--- src/rtl/unidad_control_id.sv ---
// -----------------------------------------------------------------------------
// unidad_control_id
// Registered main decode stage of the RISC-V core (between IF/ID and ID/EX).
// Every accepted instruction word is decoded into the ALU control codes, the
// datapath strobes, the register indices and the sign-extended immediate.
// All outputs appear one clock after the instruction is presented.
//
// Optional feature macro: ILLEGAL_TRAP_EN
//   defined   -> o_illegal port exists; an unknown opcode loads a bubble
//                with o_illegal=1.
//   undefined -> no o_illegal port; an unknown opcode loads an architectural
//                NOP (valid, all strobes 0, ALUOP 000, IMM 0).
//
// Ports:
//   i_clk          rising-edge clock
//   i_reset        synchronous, active-high reset
//   i_instr_in     32-bit instruction word from IF/ID
//   i_valid_in     i_instr_in holds a real instruction
//   i_stall        hold every output (hazard unit)
//   i_flush        replace the next output with a bubble
//   o_valid_out    outputs describe a real instruction
//   o_aluop        3-bit class code for the ALU control
//   o_instruccion  {instr[30], instr[14:12]}
//   o_imm          sign-extended immediate, DATA_WIDTH bits
//   o_rd/o_rs1/o_rs2  register indices
//   o_regwrite, o_alusrc, o_memread, o_memwrite, o_memtoreg,
//   o_branch, o_jump, o_jalr   datapath strobes
//   o_illegal      unknown opcode trap (ILLEGAL_TRAP_EN only)
// -----------------------------------------------------------------------------
module unidad_control_id #(
  parameter int DATA_WIDTH = 32
) (
  input  logic                  i_clk,
  input  logic                  i_reset,
  input  logic [31:0]           i_instr_in,
  input  logic                  i_valid_in,
  input  logic                  i_stall,
  input  logic                  i_flush,
  output logic                  o_valid_out,
  output logic [2:0]            o_aluop,
  output logic [3:0]            o_instruccion,
  output logic [DATA_WIDTH-1:0] o_imm,
  output logic [4:0]            o_rd,
  output logic [4:0]            o_rs1,
  output logic [4:0]            o_rs2,
  output logic                  o_regwrite,
  output logic                  o_alusrc,
  output logic                  o_memread,
  output logic                  o_memwrite,
  output logic                  o_memtoreg,
  output logic                  o_branch,
  output logic                  o_jump,
  output logic                  o_jalr
`ifdef ILLEGAL_TRAP_EN
 ,output logic                  o_illegal
`endif
);

  localparam logic [6:0] OP_R     = 7'b0110011;
  localparam logic [6:0] OP_IALU  = 7'b0010011;
  localparam logic [6:0] OP_LOAD  = 7'b0000011;
  localparam logic [6:0] OP_STORE = 7'b0100011;
  localparam logic [6:0] OP_BR    = 7'b1100011;
  localparam logic [6:0] OP_LUI   = 7'b0110111;
  localparam logic [6:0] OP_AUIPC = 7'b0010111;
  localparam logic [6:0] OP_JAL   = 7'b1101111;
  localparam logic [6:0] OP_JALR  = 7'b1100111;

  // One packed word holds the whole stage output, so a bubble is simply '0.
  typedef struct packed {
    logic                  valid;
    logic [2:0]            aluop;
    logic [3:0]            instruccion;
    logic [DATA_WIDTH-1:0] imm;
    logic [4:0]            rd;
    logic [4:0]            rs1;
    logic [4:0]            rs2;
    logic                  regwrite;
    logic                  alusrc;
    logic                  memread;
    logic                  memwrite;
    logic                  memtoreg;
    logic                  branch;
    logic                  jump;
    logic                  jalr;
  } decode_t;

  decode_t     w_dec;
  decode_t     r_out;
  logic [31:0] w_imm32;
`ifdef ILLEGAL_TRAP_EN
  logic        w_known;
  logic        r_illegal;
`endif

  // Combinational decode of the incoming word. The immediate is assembled at
  // 32 bits (bit 31 already in the MSB) and then sign-extended to DATA_WIDTH.
  always_comb begin
    w_dec             = '0;
    w_imm32           = '0;
`ifdef ILLEGAL_TRAP_EN
    w_known           = 1'b1;
`endif
    w_dec.valid       = 1'b1;
    w_dec.instruccion = {i_instr_in[30], i_instr_in[14:12]};
    w_dec.rd          = i_instr_in[11:7];
    w_dec.rs1         = i_instr_in[19:15];
    w_dec.rs2         = i_instr_in[24:20];
    case (i_instr_in[6:0])
      OP_R: begin
        w_dec.aluop    = 3'b000;
        w_dec.regwrite = 1'b1;
      end
      OP_IALU: begin
        w_dec.aluop    = 3'b001;
        w_dec.regwrite = 1'b1;
        w_dec.alusrc   = 1'b1;
        w_imm32        = {{20{i_instr_in[31]}}, i_instr_in[31:20]};
      end
      OP_LOAD: begin
        w_dec.aluop    = 3'b010;
        w_dec.regwrite = 1'b1;
        w_dec.alusrc   = 1'b1;
        w_dec.memread  = 1'b1;
        w_dec.memtoreg = 1'b1;
        w_imm32        = {{20{i_instr_in[31]}}, i_instr_in[31:20]};
      end
      OP_STORE: begin
        w_dec.aluop    = 3'b011;
        w_dec.alusrc   = 1'b1;
        w_dec.memwrite = 1'b1;
        w_imm32        = {{20{i_instr_in[31]}}, i_instr_in[31:25], i_instr_in[11:7]};
      end
      OP_BR: begin
        w_dec.aluop    = 3'b100;
        w_dec.branch   = 1'b1;
        w_imm32        = {{19{i_instr_in[31]}}, i_instr_in[31], i_instr_in[7],
                          i_instr_in[30:25], i_instr_in[11:8], 1'b0};
      end
      OP_LUI: begin
        w_dec.aluop    = 3'b101;
        w_dec.regwrite = 1'b1;
        w_dec.alusrc   = 1'b1;
        w_imm32        = {i_instr_in[31:12], 12'b0};
      end
      OP_AUIPC: begin
        w_dec.aluop    = 3'b110;
        w_dec.regwrite = 1'b1;
        w_dec.alusrc   = 1'b1;
        w_imm32        = {i_instr_in[31:12], 12'b0};
      end
      OP_JAL: begin
        w_dec.aluop    = 3'b111;
        w_dec.regwrite = 1'b1;
        w_dec.jump     = 1'b1;
        w_imm32        = {{11{i_instr_in[31]}}, i_instr_in[31], i_instr_in[19:12],
                          i_instr_in[20], i_instr_in[30:21], 1'b0};
      end
      OP_JALR: begin
        w_dec.aluop    = 3'b111;
        w_dec.regwrite = 1'b1;
        w_dec.alusrc   = 1'b1;
        w_dec.jump     = 1'b1;
        w_dec.jalr     = 1'b1;
        w_imm32        = {{20{i_instr_in[31]}}, i_instr_in[31:20]};
      end
      default: begin
`ifdef ILLEGAL_TRAP_EN
        w_known = 1'b0;
`endif
      end
    endcase
    w_dec.imm = DATA_WIDTH'($signed(w_imm32));
`ifdef ILLEGAL_TRAP_EN
    // A trapped opcode travels down the pipe as a bubble.
    if (!w_known) begin
      w_dec = '0;
    end
`endif
  end

  // Stage register: reset, then flush, then stall, then load/bubble.
  always_ff @(posedge i_clk) begin
    if (i_reset) begin
      r_out <= '0;
    end else if (i_flush) begin
      r_out <= '0;
    end else if (!i_stall) begin
      if (i_valid_in) begin
        r_out <= w_dec;
      end else begin
        r_out <= '0;
      end
    end
  end

`ifdef ILLEGAL_TRAP_EN
  // The trap flag shares the stage register's priority order.
  always_ff @(posedge i_clk) begin
    if (i_reset || i_flush) begin
      r_illegal <= 1'b0;
    end else if (!i_stall) begin
      r_illegal <= i_valid_in & ~w_known;
    end
  end

  assign o_illegal = r_illegal;
`endif

  assign o_valid_out   = r_out.valid;
  assign o_aluop       = r_out.aluop;
  assign o_instruccion = r_out.instruccion;
  assign o_imm         = r_out.imm;
  assign o_rd          = r_out.rd;
  assign o_rs1         = r_out.rs1;
  assign o_rs2         = r_out.rs2;
  assign o_regwrite    = r_out.regwrite;
  assign o_alusrc      = r_out.alusrc;
  assign o_memread     = r_out.memread;
  assign o_memwrite    = r_out.memwrite;
  assign o_memtoreg    = r_out.memtoreg;
  assign o_branch      = r_out.branch;
  assign o_jump        = r_out.jump;
  assign o_jalr        = r_out.jalr;

endmodule
--- config.mk ---
export PLATFORM = asap7
export DESIGN_NAME = unidad_control_id
export DESIGN_NICKNAME = d
export VERILOG_FILES = /design/src/rtl/unidad_control_id.sv
export SDC_FILE = /design/constraint.sdc
export NUM_CORES = 1
export LEC_CHECK = 0
export ABC_AREA = 0
export BUFFER_PORTS_ARGS = -buffer_cell BUFx2_ASAP7_75t_R
export CORE_ASPECT_RATIO = 0.6
export CORE_MARGIN = 2
export CORE_UTILIZATION = 45
export CORNER = BC
export DETAILED_ROUTE_END_ITERATION = 8
export GPL_TIMING_DRIVEN = 1
export PLACE_DENSITY = 0.72
export SYNTH_ARGS = -nofsm -noshare
export SYNTH_HDL_FRONTEND = slang
export SYNTH_SLANG_ARGS = --single-unit
--- constraint.sdc ---
# times in ps, capacitances in fF
create_clock -name i_clk -period 300 [get_ports i_clk]
set_clock_uncertainty 15 [all_clocks]
set_input_delay 30 -clock i_clk [delete_from_list [all_inputs] [get_ports i_clk]]
set_output_delay 30 -clock i_clk [all_outputs]
set_load 2 [all_outputs]
--- asap7_excerpts/config.mk ---
# Excerpt of asap7/config.mk
# A value set with ?= is a default, which the design's own settings replace.
export DONT_USE_CELLS          = *x1p*_ASAP7* *xp*_ASAP7*
export DONT_USE_CELLS          += SDF* ICG*
export PLACE_DENSITY ?= 0.60
export MIN_ROUTING_LAYER       ?= M2
export MIN_CLK_ROUTING_LAYER   ?= M4
export MAX_ROUTING_LAYER       ?= M7
--- asap7_excerpts/tech.lef ---
# Excerpt of asap7/lef/asap7_tech_1x_201209.lef
LAYER M2
  TYPE ROUTING ;
  DIRECTION HORIZONTAL ;
  WIDTH 0.018 ;
  PITCH 0.045 0.036 ;
END M2
LAYER M3
  TYPE ROUTING ;
  DIRECTION VERTICAL ;
  PITCH 0.036 ;
  WIDTH 0.018 ;
END M3
LAYER M4
  TYPE ROUTING ;
  DIRECTION HORIZONTAL ;
  PITCH 0.048 ;
  WIDTH 0.024 ;
END M4
LAYER M5
  TYPE ROUTING ;
  DIRECTION VERTICAL ;
  PITCH 0.048 ;
  WIDTH 0.024 ;
END M5
LAYER M6
  TYPE ROUTING ;
  DIRECTION HORIZONTAL ;
  PITCH 0.064 ;
  WIDTH 0.032 ;
END M6
LAYER M7
  TYPE ROUTING ;
  DIRECTION VERTICAL ;
  PITCH 0.064 ;
  WIDTH 0.032 ;
  TYPE ROUTING ;
  DIRECTION VERTICAL ;
END M7
# Excerpt of asap7/lef/asap7sc7p5t_28_R_1x_220121a.lef
SITE asap7sc7p5t
  CLASS CORE ;
  SIZE 0.054 BY 0.270 ;
END asap7sc7p5t
--- asap7_excerpts/setRC.tcl ---
# Excerpt of asap7/setRC.tcl
# Resistance in kohm and capacitance in fF, per um of wire. Final timing uses extracted values instead.
set_layer_rc -layer M2 -resistance 4.62311E-02 -capacitance 1.84542E-01
set_layer_rc -layer M3 -resistance 3.63251E-02 -capacitance 1.53955E-01
set_layer_rc -layer M4 -resistance 2.03083E-02 -capacitance 1.89434E-01
set_layer_rc -layer M5 -resistance 1.93005E-02 -capacitance 1.71593E-01
set_layer_rc -layer M6 -resistance 1.18619E-02 -capacitance 1.76146E-01
set_layer_rc -layer M7 -resistance 1.25311E-02 -capacitance 1.47030E-01
set_wire_rc -signal -resistance 3.23151E-02 -capacitance 1.73323E-01
set_wire_rc -clock -resistance 5.13971E-02 -capacitance 1.44549E-01
--- asap7_excerpts/cells.lib ---
/* An excerpt, not the whole library; the values are those that the flow read. It holds, for a
   selection of cell families, the type with the most total area after synthesis (run 1). Some cells
   of the worst setup path after synthesis (run 1) are included. Delay tables are given for some
   arcs of that path. All files have the units and conditions of the first. Other cells, attributes
   and tables are omitted. */
/* asap7/lib/NLDM/asap7sc7p5t_AO_RVT_FF_nldm_211120.lib.gz */
library (asap7sc7p5t_AO_RVT_FF_nldm_211120) {
  delay_model : table_lookup;
  capacitive_load_unit (1,ff);
  leakage_power_unit : "1pW";
  time_unit : "1ps";
  voltage_unit : "1V";
  nom_temperature : 0;
  nom_voltage : 0.77;
  operating_conditions (PVT_0P77V_0C) {
    process : 1;
    temperature : 0;
    voltage : 0.77;
  }
  cell (AO32x1_ASAP7_75t_R) {
    area : 0.11664;
    leakage_power () {
      value : 81.0493;
    }
    pin (Y) {
      direction : output;
      function : "(A1 * A2 * A3) + (B1 * B2)";
    }
    pin (A1) {
      direction : input;
      capacitance : 0.555933;
    }
    pin (A2) {
      direction : input;
      capacitance : 0.469737;
    }
    pin (A3) {
      direction : input;
      capacitance : 0.517448;
    }
    pin (B1) {
      direction : input;
      capacitance : 0.485909;
    }
    pin (B2) {
      direction : input;
      capacitance : 0.443089;
    }
  }
}
/* asap7/lib/NLDM/asap7sc7p5t_INVBUF_RVT_FF_nldm_220122.lib.gz */
library (asap7sc7p5t_INVBUF_RVT_FF_nldm_211120) {
  lu_table_template (delay_template_7x7_x1) {
    variable_1 : input_net_transition;
    variable_2 : total_output_net_capacitance;
  }
  cell (BUFx6f_ASAP7_75t_R) {
    area : 0.1458;
    pin (Y) {
      direction : output;
      function : "A";
      timing () {
        related_pin : "A";
        timing_sense : positive_unate;
        timing_type : combinational;
        cell_rise (delay_template_7x7_x1) {
          index_1 ("5, 10, 20, 40, 80, 160, 320");
          index_2 ("2.88, 5.76, 11.52, 23.04, 46.08, 92.16, 184.32");
          values ( \
            "11.1796, 12.8783, 15.8158, 21.211, 31.6714, 52.4367, 93.878", \
            "12.7552, 14.4453, 17.3573, 22.7503, 33.1754, 54.0266, 95.4381", \
            "15.2904, 17.0001, 19.9247, 25.3504, 35.7968, 56.5456, 97.9057", \
            "18.7636, 20.5212, 23.5191, 28.9429, 39.4394, 60.216, 101.649", \
            "23.2679, 25.1298, 28.2278, 33.6601, 44.03, 64.9119, 106.453", \
            "28.7549, 30.8306, 34.1025, 39.6278, 50.11, 70.8639, 112.367", \
            "34.8474, 37.2272, 40.9109, 46.8083, 57.3144, 77.7961, 119.399" \
          );
        }
      }
    }
    pin (A) {
      direction : input;
      capacitance : 1.33316;
    }
  }
  cell (INVx1_ASAP7_75t_R) {
    area : 0.04374;
    leakage_power () {
      value : 32.6162;
    }
    pin (Y) {
      direction : output;
      function : "!A";
    }
    pin (A) {
      direction : input;
      capacitance : 0.683716;
    }
  }
}
/* asap7/lib/NLDM/asap7sc7p5t_OA_RVT_FF_nldm_211120.lib.gz */
library (asap7sc7p5t_OA_RVT_FF_nldm_211120) {
  cell (OA21x2_ASAP7_75t_R) {
    area : 0.10206;
    leakage_power () {
      value : 118.393;
    }
    pin (Y) {
      direction : output;
      function : "(A1 * B) + (A2 * B)";
    }
    pin (A1) {
      direction : input;
      capacitance : 0.618357;
    }
    pin (A2) {
      direction : input;
      capacitance : 0.64849;
    }
    pin (B) {
      direction : input;
      capacitance : 0.636321;
    }
  }
}
/* asap7/lib/NLDM/asap7sc7p5t_SIMPLE_RVT_FF_nldm_211120.lib.gz */
library (asap7sc7p5t_SIMPLE_RVT_FF_nldm_250407) {
  lu_table_template (delay_template_7x7) {
    variable_1 : input_net_transition;
    variable_2 : total_output_net_capacitance;
  }
  cell (AND2x2_ASAP7_75t_R) {
    area : 0.08748;
    cell_leakage_power : 91.3895;
    leakage_power () {
      value : 91.3895;
    }
    pin (Y) {
      direction : output;
      function : "(A * B)";
    }
    pin (A) {
      direction : input;
      capacitance : 0.565527;
    }
    pin (B) {
      direction : input;
      capacitance : 0.577011;
    }
  }
  cell (AND4x2_ASAP7_75t_R) {
    area : 0.11664;
    pin (Y) {
      direction : output;
      function : "(A * B * C * D)";
      timing () {
        related_pin : "C";
        timing_sense : positive_unate;
        timing_type : combinational;
        cell_rise (delay_template_7x7) {
          index_1 ("5, 10, 20, 40, 80, 160, 320");
          index_2 ("1.44, 2.88, 5.76, 11.52, 23.04, 46.08, 92.16");
          values ( \
            "25.9816, 29.2532, 34.5815, 43.5585, 59.6119, 90.3532, 151.238", \
            "26.7633, 30.035, 35.3594, 44.3391, 60.3978, 91.1346, 151.998", \
            "28.2123, 31.4812, 36.802, 45.783, 61.8433, 92.5866, 153.455", \
            "30.7819, 34.1187, 39.4937, 48.5091, 64.6129, 95.3696, 156.24", \
            "34.9204, 38.3055, 43.7249, 52.9051, 69.1761, 100.047, 160.919", \
            "41.2708, 44.787, 50.3954, 59.6683, 76.0056, 107.025, 168.1", \
            "50.6486, 54.4838, 60.4592, 70.0532, 86.6389, 117.699, 178.812" \
          );
        }
      }
    }
    pin (A) {
      direction : input;
      capacitance : 0.656848;
    }
    pin (B) {
      direction : input;
      capacitance : 0.613642;
    }
    pin (C) {
      direction : input;
      capacitance : 0.611367;
    }
    pin (D) {
      direction : input;
      capacitance : 0.629098;
    }
  }
}
/* asap7/lib/NLDM/asap7sc7p5t_SEQ_RVT_FF_nldm_220123.lib */
library (asap7sc7p5t_SEQ_RVT_FF_nldm_220123) {
  cell (DFFHQNx1_ASAP7_75t_R) {
    area : 0.2916;
    leakage_power () {
      value : 150.698;
    }
    pin (QN) {
      direction : output;
      function : "IQN";
    }
    pin (CLK) {
      direction : input;
      capacitance : 0.52201;
    }
    pin (D) {
      direction : input;
      capacitance : 0.62135;
    }
    ff (IQN,IQNN) {
      clocked_on : "CLK";
      next_state : "!D";
    }
  }
}
# Use of the excerpt's cells after synthesis (run 1)
# synth_cell_usage
lib_cell	count	total_area_um2
DFFHQNx1	62	18.079
AO32x1	39	4.549
AND2x2	36	3.149
OA21x2	30	3.062
INVx1	68	2.974
AND4x2	3	0.350
BUFx6f	1	0.146
types not in the excerpt (16)	76	7.859
all cells	315	40.168

# Worst setup path after synthesis (run 1), arc by arc
# Ideal clock, no wire load.
# synth_path_start
path_type	in2reg
port_arrival_ps	30.0
# synth_arcs
lib_cell	arc	edges	input_transition_ps	fanout	load_fF	cell_delay_ps	out_arrival_ps
AND2x4	A to Y	rise to rise	0.0	8	4.79	14.8	44.8
AND4x2	C to Y	rise to rise	11.1	7	4.20	32.6	77.5
AO211x2	C to Y	rise to rise	20.6	7	3.75	24.3	101.7
AND3x2	C to Y	rise to rise	16.4	2	1.94	23.4	125.1
BUFx6f	A to Y	rise to rise	11.9	10	6.10	15.1	140.2
OA21x2	A1 to Y	rise to rise	9.5	1	0.62	15.7	155.9
# synth_capture
t_arrival_ps	155.9
required_ps	269.9
path_slack_ps	114.1

==> results_dict.tcl, run 1 <==
set metrics [dict create \
    crit_path_max_fanout 50 \
    clock_sinks 62 \
    finalHoldViolCount 0 \
    crit_path_start_kind "primary input" \
    viasPerCell 6.81 \
    dieWidth_microns 16.2 \
    r2r-start "o_aluop[1]$_SDFFE_PP0N_" \
    finalSetupTns_ps 0 \
    clock_tree.root_cell "BUFx4" \
    nNetsFinal 468 \
    p_per_area_nw_per_um2 12900 \
    io_buffers 99 \
    cts_buffer_depth 2 \
    yosys_warnings 1 \
    period_share_pct 60.0 \
    core_sq_um 84.9 \
    synthFlopType "DFFHQNx1" \
    detail_route.iter0.violations 125 \
    critical_path_class "in -> reg" \
    wirelength_microns 1030 \
    fmax_mhz 5550 \
    rsz0062_at_grt "false" \
    dr.pass1.iters 4 \
    place.gp.congestion 0.539 \
    status "complete, no violations" \
    power.leakage_uw 0.0335 \
    peakVddDrop_mv 3.04 \
    place_hpwl_microns 733 \
    grt_pass1_wl_microns 1580 \
    route.detailed.drc 0 \
    cts_made_buffers 9 \
    layout_common_cells "BUFx2, INVx1, DFFHQNx1, AO32x1, AND2x2" \
    final_util_pct 60.6 \
    final_layout_size_suffix_gt1_share_pct 50.7 \
    clk_pin_slew_ps 16 \
    regToRegEndpoint "o_aluop[1]$_SDFFE_PP0N_" \
    period_needed_ps 180 \
    slew_headroom_pct 61.9 \
    postCtsSetupRepairBufs 0 \
    hp-start "i_stall" \
    die_height_microns 11.3 \
    drtAntennaViolNets 0 \
    vias 3321 \
    grt_remaining_overflow 0 \
    worstPathRequired_ps 322 \
    cts_tree "built" \
    num_rows 26 \
    num_antenna_cells 0 \
    grt_use_total_pct 6.84 \
    grt_pass1_vias 3079 \
    synth_top_area_share_pct 45.0 \
    end_kind "flip-flop" \
    hp-class "in -> reg" \
    final_cells 488 \
    synth_area_per_cell_sq_um 0.128 \
    hold_depth 4 \
    yosys.area.top_type "DFFHQNx1" \
    ys_ff_latch 62 \
    area_growth_pct 28.1 \
    min_to "o_alusrc$_SDFFE_PP0N_" \
    h-tree-depth 3 \
    rr_worst_depth 3 \
    avgRoutedWirePerCell_microns 2.10 \
    seq_area_frac_synth_pct 45.0 \
    slew_viol_final 0 \
    synthTopCellsByArea "DFFHQNx1, AO32x1, AND2x2, OA21x2, INVx1" \
    hold_slack_ps 3.40 \
    tightest_slew_ps 122 \
    worstPathArrival_ps 202 \
    synthCells 315 \
    cap_violations 0 \
    fp.dieArea_sq_um 183 \
    dp.cells 445 \
    insertion_delay_ps 46 \
    ioPinCount 100 \
    ff2ff_setup_slack_ps 198 \
    grt_max_degree 63 \
    async_reset_ff_share_pct 0 \
    setup_viol 0 \
    synth_nets 352 \
    synth.distinct_cells 23 \
    initial_core_util_pct 47.3 \
    netlist_area_sq_um 40.2 \
    final_common_cell "BUFx2" \
]
## report_power, final
part	leakage (uW)	switching (uW)	internal [uW]
Combinational	0.0215	33.3	26.4
Sequential	0.0102	0.721	314
Clock	0.00179	123	167
Total	0.0335	157	508
## state kept, by name (all words and copies together) (netlist names), 3 cells and up
signal,flops
o_imm,32
o_rd,5
o_rs1,5
o_rs2,5
o_instruccion,4
o_aluop,3
## per-layer routing
metal	part of all wire [%]	wire length, microns	vias to the layer above	track usage [%]
M7	0	0	-	0
M1	-	-	1320	-
M4	14	139	60	4.47
M2	41	418	1703	14.9
M6	0	0	0	0
M5	5.7	58	0	2.53
M3	40	410	238	11.8
## synthesized netlist by cell type (3+ instances only)
cell	number
AO21x1	6
BUFx2	22
AO32x1	39
AO22x1	21
OA211x2	3
INVx1	68
AND3x1	11
AND2x2	36
OAI21x1	3
AND4x2	3
DFFHQNx1	62
OA21x2	30
## through the flow
| step | total power, uW | worst slack, ps | cell area (sq um) |
|---|---|---|---|
| after floorplan | 359 | 114 | 40.2 |
| after global placement | 378 | 75.4 | 47.3 |
| after detailed placement | 378 | 73.0 | 47.3 |
| after CTS | 669 | 127 | 51.4 |
| after global routing | 681 | 118 | 51.4 |
| final | 665 | 120 | 51.4 |
## worst max path at each step
stage                             endpoint     startpoint  cells past startpoint  slack, ps
floorplan           o_imm[26]$_SDFFE_PP0N_  i_instr_in[1]                      6        114
global placement     o_imm[0]$_SDFFE_PP0N_        i_stall                      6         75
detailed placement  o_imm[29]$_SDFFE_PP0N_  i_instr_in[4]                      6         73
CTS                 o_imm[20]$_SDFFE_PP0N_  i_instr_in[4]                      6        127
global route          o_rd[0]$_SDFFE_PP0N_        i_stall                      6        118
finish               o_imm[0]$_SDFFE_PP0N_        i_stall                      6        120
## cells by family after synthesis
family                 after synthesis  synth area share, %
AO/OA/AOI/OAI                      105                 30.2
buffers and inverters               92                 12.0
flip-flops                          62                 45.0
AND/OR/NAND/NOR                     56                 12.8
## final cells by class
type                    instances  area (sq um)
multi-input cells             161          17.3
flip-flops and latches         62          18.1
repair buffers                129          9.45
fillers                       458          33.5
inverters                      68          2.97
well taps                      52          1.52
clock inverters                 2         0.204
clock buffers                  14          1.94
## worst max-delay path: stages
cell and delay [ps]:
BUFx2 13, INVx1 13, AND2x2 53, BUFx3 37
AND3x1 22, OA21x2 16
## repair_timing
action,in CTS,in global routing
hold buffers,26,1
endpoints found under the hold margin,48,1
endpoints found under the setup margin,0,0
gates resized for setup,0,0
Note: power is estimated with default switching activity, not from simulation.
==> run 2, diff against run 1 <==
--- a/config.mk
+++ b/config.mk
@@ -13,7 +13,7 @@
 export CORNER = BC
 export DETAILED_ROUTE_END_ITERATION = 8
 export GPL_TIMING_DRIVEN = 1
-export PLACE_DENSITY = 0.72
+export PLACE_DENSITY = 0.75
 export SYNTH_ARGS = -nofsm -noshare
 export SYNTH_HDL_FRONTEND = slang
 export SYNTH_SLANG_ARGS = --single-unit
==> constraint.sdc (replaced) <==
# times in ps, capacitances in fF
create_clock -name i_clk -period 160 [get_ports i_clk]
set_clock_uncertainty 15 [all_clocks]
set_input_delay 16 -clock i_clk [delete_from_list [all_inputs] [get_ports i_clk]]
set_output_delay 16 -clock i_clk [all_outputs]
set_load 2 [all_outputs]
==> run 2 against run 1 <==
Hold slack lost 1.8 ps. Via count grew 6.2%. First-iteration DRC count grew 3.2%. Total power grew 89%. Sequential power grew 88%. Register-to-register slack lost 140 ps. Routed wire length grew 4.8%. Final cell count grew 9.8%. Count of clock-buffer cells in the layout is the same. Largest power group unchanged. Highest routed layer unchanged.
==> results_dict.tcl, run 2 (synthesis results as in run 1) <==
set metrics [dict create \
    status "complete, no violations" \
    clock_tree.root_cell "BUFx4" \
    dieWidth_microns 16.2 \
    layout_common_cells "BUFx2, INVx1, DFFHQNx1, AO32x1, AND2x2" \
    slew_viol_final 0 \
    tightest_slew_ps 79.2 \
    nNetsFinal 517 \
    finalSetupTns_ps 0 \
    postCtsSetupRepairBufs 0 \
    insertion_delay_ps 46 \
    power.leakage_uw 0.0365 \
    cts_made_buffers 9 \
    grt_remaining_overflow 0 \
    fillers 473 \
    avgRoutedWirePerCell_microns 2.01 \
    grt_pass1_vias 3270 \
    grt_max_degree 63 \
    fmax_mhz 6760 \
    crit_path_max_fanout 8 \
    vias 3527 \
    area_growth_pct 38.1 \
    cts_buffer_depth 2 \
    largest_reg_flops 32 \
    core_sq_um 84.9 \
    clock_sinks 62 \
    wirelength_microns 1080 \
    cts_tree "built" \
    initial_core_util_pct 47.3 \
    num_antenna_cells 0 \
    setup_viol 0 \
    clk_pin_slew_ps 15 \
    slew_headroom_pct 75.3 \
    final_layout_size_suffix_gt1_share_pct 55.8 \
    detail_route.iter0.violations 129 \
    critical_path_class "in -> reg" \
    ioPinCount 100 \
    drtAntennaViolNets 0 \
    worstPathArrival_ps 170 \
    hp-class "in -> reg" \
    dr.pass1.iters 4 \
    crit_path_start_kind "primary input" \
    viasPerCell 6.58 \
    place.gp.congestion 0.536 \
    peakVddDrop_mv 6.60 \
    cts_resized 0 \
    dp.cells 462 \
    rsz0062_at_grt "false" \
    period_share_pct 92.5 \
    fp.dieArea_sq_um 183 \
    place_hpwl_microns 761 \
    die_height_microns 11.3 \
    h-tree-depth 3 \
    cap_violations 0 \
    period_needed_ps 148 \
    p_per_area_nw_per_um2 22600 \
    final_common_cell "BUFx2" \
    grt_pass1_wl_microns 1660 \
    io_buffers 99 \
    num_rows 26 \
    route.detailed.drc 0 \
    end_kind "flip-flop" \
    finalHoldViolCount 0 \
    worstPathRequired_ps 182 \
    grt_use_total_pct 7.13 \
    final_cells 536 \
]
[run 2: cell types whose count changed in the layout (fill, tap and decap cells not counted)]
cell,previous run,this run
AND3x2,1,0
AND3x4,0,1
AO21x1,6,5
AO21x2,0,1
BUFx2,126,158
BUFx3,3,16
BUFx6f,0,4
INVx3,0,1
INVx5,2,0
[run 2: metrics by stage]
stage	setup WS, ps	hold WS, ps	power, uW	area, sq um	utilization [%]
3_5_place_dp	-23.8	29.2	721	49.2	57.9
2_1_floorplan	-9.36	15.0	674	40.3	-
3_3_place_gp	-22.2	28.9	720	49.2	57.9
6_report	12.1	1.58	1260	55.5	65.3
4_1_cts	15.3	0.00639	1260	55.5	65.3
5_1_grt	10.9	0.0872	1280	55.5	65.3
[run 2: final cells by class]
cell class,count,area (sq um),area share (%)
Sequential cell,62,18.1,32.6
Multi-Input combinational cell,161,17.4,31.4
Timing Repair Buffer,178,13.5,24.3
Inverter,68,2.97,5.36
Clock buffer,14,1.94,3.50
Tap cell,52,1.52,2.73
Clock inverter,1,0.0729,0.131
[run 2: layer usage]
metal | vias up | global-route usage (%) | routed length (microns)
M5 | 0 | 2.25 | 50
M4 | 55 | 4.26 | 138
M3 | 252 | 12.8 | 453
M6 | 0 | 0 | 0
M7 | - | 0 | 0
M2 | 1803 | 15.6 | 434
M1 | 1417 | - | -
[run 2: critical path: stages]
cell,delay (ps)
BUFx2,11
BUFx2,14
INVx1,16
AND3x1,32
BUFx3,22
AO32x1,22
OA211x2,20
OA21x2,15
[run 2: path summary, 6_finish.rpt]
| check | start | endpoint | slack (ps) | depth (start not counted) |
|---|---|---|---|---|
| hold reg to reg | o_aluop[0]$_SDFFE_PP0N_ | o_aluop[0]$_SDFFE_PP0N_ | 36 | 3 |
| setup reg to reg | o_memread$_SDFFE_PP0N_ | o_memread$_SDFFE_PP0N_ | 58 | 3 |
| setup / recovery | i_instr_in[4] | o_imm[11]$_SDFFE_PP0N_ | 12 | 8 |
| hold / removal | i_instr_in[31] | o_imm[31]$_SDFFE_PP0N_ | 2 | 4 |
[run 2: report_power, final]
| part | leakage, uW | internal (uW) | switching, uW |
|---|---|---|---|
| sequential | 0.0102 | 589 | 1.34 |
| clock | 0.00168 | 306 | 217 |
| combinational | 0.0246 | 71.8 | 69.3 |
| total | 0.0365 | 968 | 288 |
[run 2: timing repair]
item                       in CTS  in global routing
setup endpoints to repair       0                  0
hold endpoints to repair       55                  0
hold buffers                   59                  0
==> run 3, diff against run 2 <==
--- a/config.mk
+++ b/config.mk
@@ -5,7 +5,8 @@
 export SDC_FILE = /design/constraint.sdc
 export NUM_CORES = 1
 export LEC_CHECK = 0
-export ABC_AREA = 0
+export ABC_AREA = 1
+export ABC_CLOCK_PERIOD_IN_PS = 160
 export BUFFER_PORTS_ARGS = -buffer_cell BUFx2_ASAP7_75t_R
 export CORE_ASPECT_RATIO = 0.6
 export CORE_MARGIN = 2
@@ -13,7 +14,7 @@
 export CORNER = BC
 export DETAILED_ROUTE_END_ITERATION = 8
 export GPL_TIMING_DRIVEN = 1
-export PLACE_DENSITY = 0.75
+export PLACE_DENSITY = 0.73
 export SYNTH_ARGS = -nofsm -noshare
 export SYNTH_HDL_FRONTEND = slang
 export SYNTH_SLANG_ARGS = --single-unit
==> run 3 against run 2 <==
Register-to-register slack worse by 18 ps. Total power is 0.52% lower. Die area is 13% higher. Hold slack improved by 2.5 ps. Synthesized cell count is 28% higher. Worst setup slack worse by 7.0 ps. Routed wire length up 16%. Final cell count rose by 24%. Utilization is 0.54 points higher.
==> results_dict.tcl, run 3 <==
set metrics [dict create \
    num_antenna_cells 0 \
    dr.pass1.iters 3 \
    cap_violations 0 \
    synth_common_cells "INVx1, AOI21x1, DFFHQNx1" \
    viasPerCell 6.05 \
    synth_xor_area_share_pct 0 \
    r2r-start "o_imm[25]$_SDFFE_PP0N_" \
    ys_ff_latch 62 \
    final_layout_size_suffix_gt1_share_pct 42.3 \
    status "complete, no violations" \
    finalSetupTns_ps 0 \
    async_reset_ff_share_pct 0 \
    h-tree-depth 3 \
    clock_sinks 62 \
    finalPower_uw 1250 \
    num_rows 28 \
    rsz0062_at_grt "false" \
    setup_viol 0 \
    grt_pass1_vias 3814 \
    crit_path_max_fanout 8 \
    rr_worst_depth 5 \
    period_needed_ps 155 \
    peakVddDrop_mv 4.71 \
    vias 4029 \
    synth_comb_area_leader "compound AO/OA/AOI/OAI gates" \
    cts_tree "built" \
    critical_path_class "in -> reg" \
    crit_path_start_kind "primary input" \
    power.leakage_uw 0.0439 \
    die_height_microns 12.0 \
    synth_nets 440 \
    tightest_slew_ps 64.8 \
    final_cells 666 \
    cts_buffer_depth 2 \
    crit_path_end "o_imm[25]$_SDFFE_PP0N_" \
    synthAdderAreaFrac_pct 0 \
    area_growth_pct 37.6 \
    grt_pass1_wl_microns 1960 \
    layout_common_cells "BUFx2, INVx1, AOI21x1, DFFHQNx1, NAND2x1" \
    yosys_warnings 1 \
    synth.distinct_cells 24 \
    slew_headroom_pct 79.8 \
    finalWorstSetupSlack_ps 5.09 \
    dp.cells 581 \
    wirelength_microns 1250 \
    dieWidth_microns 17.3 \
    synthCells 403 \
    synthFlopType "DFFHQNx1" \
    synthSimpleGateAreaFrac_pct 22.9 \
    ioPinCount 100 \
    cts_made_buffers 9 \
    hp-class "in -> reg" \
    finalHoldViolCount 0 \
    final_common_cell "BUFx2" \
    ff2ff_setup_slack_ps 40 \
    netlist_area_sq_um 47.9 \
    regToRegEndpoint "o_imm[25]$_SDFFE_PP0N_" \
    slew_viol_final 0 \
    initial_core_util_pct 47.9 \
    drtAntennaViolNets 0 \
    grt_remaining_overflow 0 \
    clock_tree.root_cell "BUFx4" \
    nNetsFinal 642 \
    place.gp.congestion 0.560 \
    core_sq_um 100 \
    detail_route.iter0.violations 55 \
    clk_pin_slew_ps 15 \
    grt_max_degree 23 \
    synthTopCellsByArea "DFFHQNx1, AOI21x1, NAND2x1, INVx1, NOR2x1" \
    period_share_pct 96.8 \
    fillers 539 \
    largest_reg_flops 32 \
    route.detailed.drc 0 \
    worstPathArrival_ps 179 \
    final_util_pct 65.9 \
    synth-compound-area-share_pct 27.0 \
    io_buffers 99 \
    synth_area_per_cell_sq_um 0.119 \
    yosys.area.top_type "DFFHQNx1" \
    dp_slack_ps -8.09 \
    p_per_area_nw_per_um2 19000 \
    worstPathRequired_ps 184 \
    grt_use_total_pct 7.38 \
    fmax_mhz 6460 \
    synth_most_common_cell "INVx1" \
    fp.dieArea_sq_um 208 \
    place_hpwl_microns 976 \
    avgRoutedWirePerCell_microns 1.87 \
    synth_top_area_share_pct 37.8 \
    insertion_delay_ps 46 \
    end_kind "flip-flop" \
    cp-startpoint "i_stall" \
    seq_area_frac_synth_pct 37.8 \
]
[run 3: report_power, final]
part	switching, uW	internal, uW
clock	220	254
combinational	102	81.7
sequential	1.50	589
total	323	925
[run 3: repair_timing]
action	4_1_cts	5_1_grt
hold endpoints to repair	50	0
setup buffers	0	0
setup endpoints to repair	0	0
gates resized for setup	0	0
hold buffers	69	0
[run 3: routing by layer]
layer  track usage, %  vias up  wire (microns)
M1                  -     1645               -
M2               16.8     2080             504
M3               12.2      238             504
M4               4.68       66             173
M5               2.88        0              62
M6                  0        0               0
M7                  0        -               0
[run 3: cell type report]
class	instances	area [sq um]	share of cell area (%)
multi-input cells	228	23.9	36.2
well taps	56	1.63	2.48
clock buffers	14	1.65	2.50
inverters	92	4.13	6.26
flip-flops and latches	62	18.1	27.4
clock inverters	2	0.146	0.221
repair buffers	212	16.4	24.9
[run 3: critical path: stages]
cell     delay, ps
BUFx2           11
BUFx2           14
INVx1           23
AND2x2          27
INVx3           11
NOR2x1          24
AOI21x1         10
BUFx2           16
AOI21x1          8
BUFx2           15
[run 3: stage by stage]
stage | area [sq um] | hold WS, ps
2_1_floorplan | 47.9 | 5.61
6_report | 65.9 | 4.05
4_1_cts | 65.9 | 1.13
3_5_place_dp | 59.1 | 20.8
3_3_place_gp | 59.1 | 20.8
5_1_grt | 65.9 | 3.45
[run 3: cells by family (layout without fill, tap and decap cells)]
group	count (synthesis)	count (layout)
and+or+nand+nor	117	117
buffers and inverters	113	320
AOI/OAI and AO/OA	111	111
DFF	62	62
[run 3: worst min-delay path by stage]
stage	slack, ps	cells after the start	from	to
after global routing	3	5	i_valid_in	o_imm[10]$_SDFFE_PP0N_
after global placement	21	3	i_instr_in[25]	o_imm[25]$_SDFFE_PP0N_
after detailed placement	21	3	i_instr_in[25]	o_imm[25]$_SDFFE_PP0N_
after CTS	1	5	i_valid_in	o_imm[10]$_SDFFE_PP0N_
after floorplan	6	2	i_instr_in[25]	o_imm[25]$_SDFFE_PP0N_
final	4	5	i_valid_in	o_imm[10]$_SDFFE_PP0N_
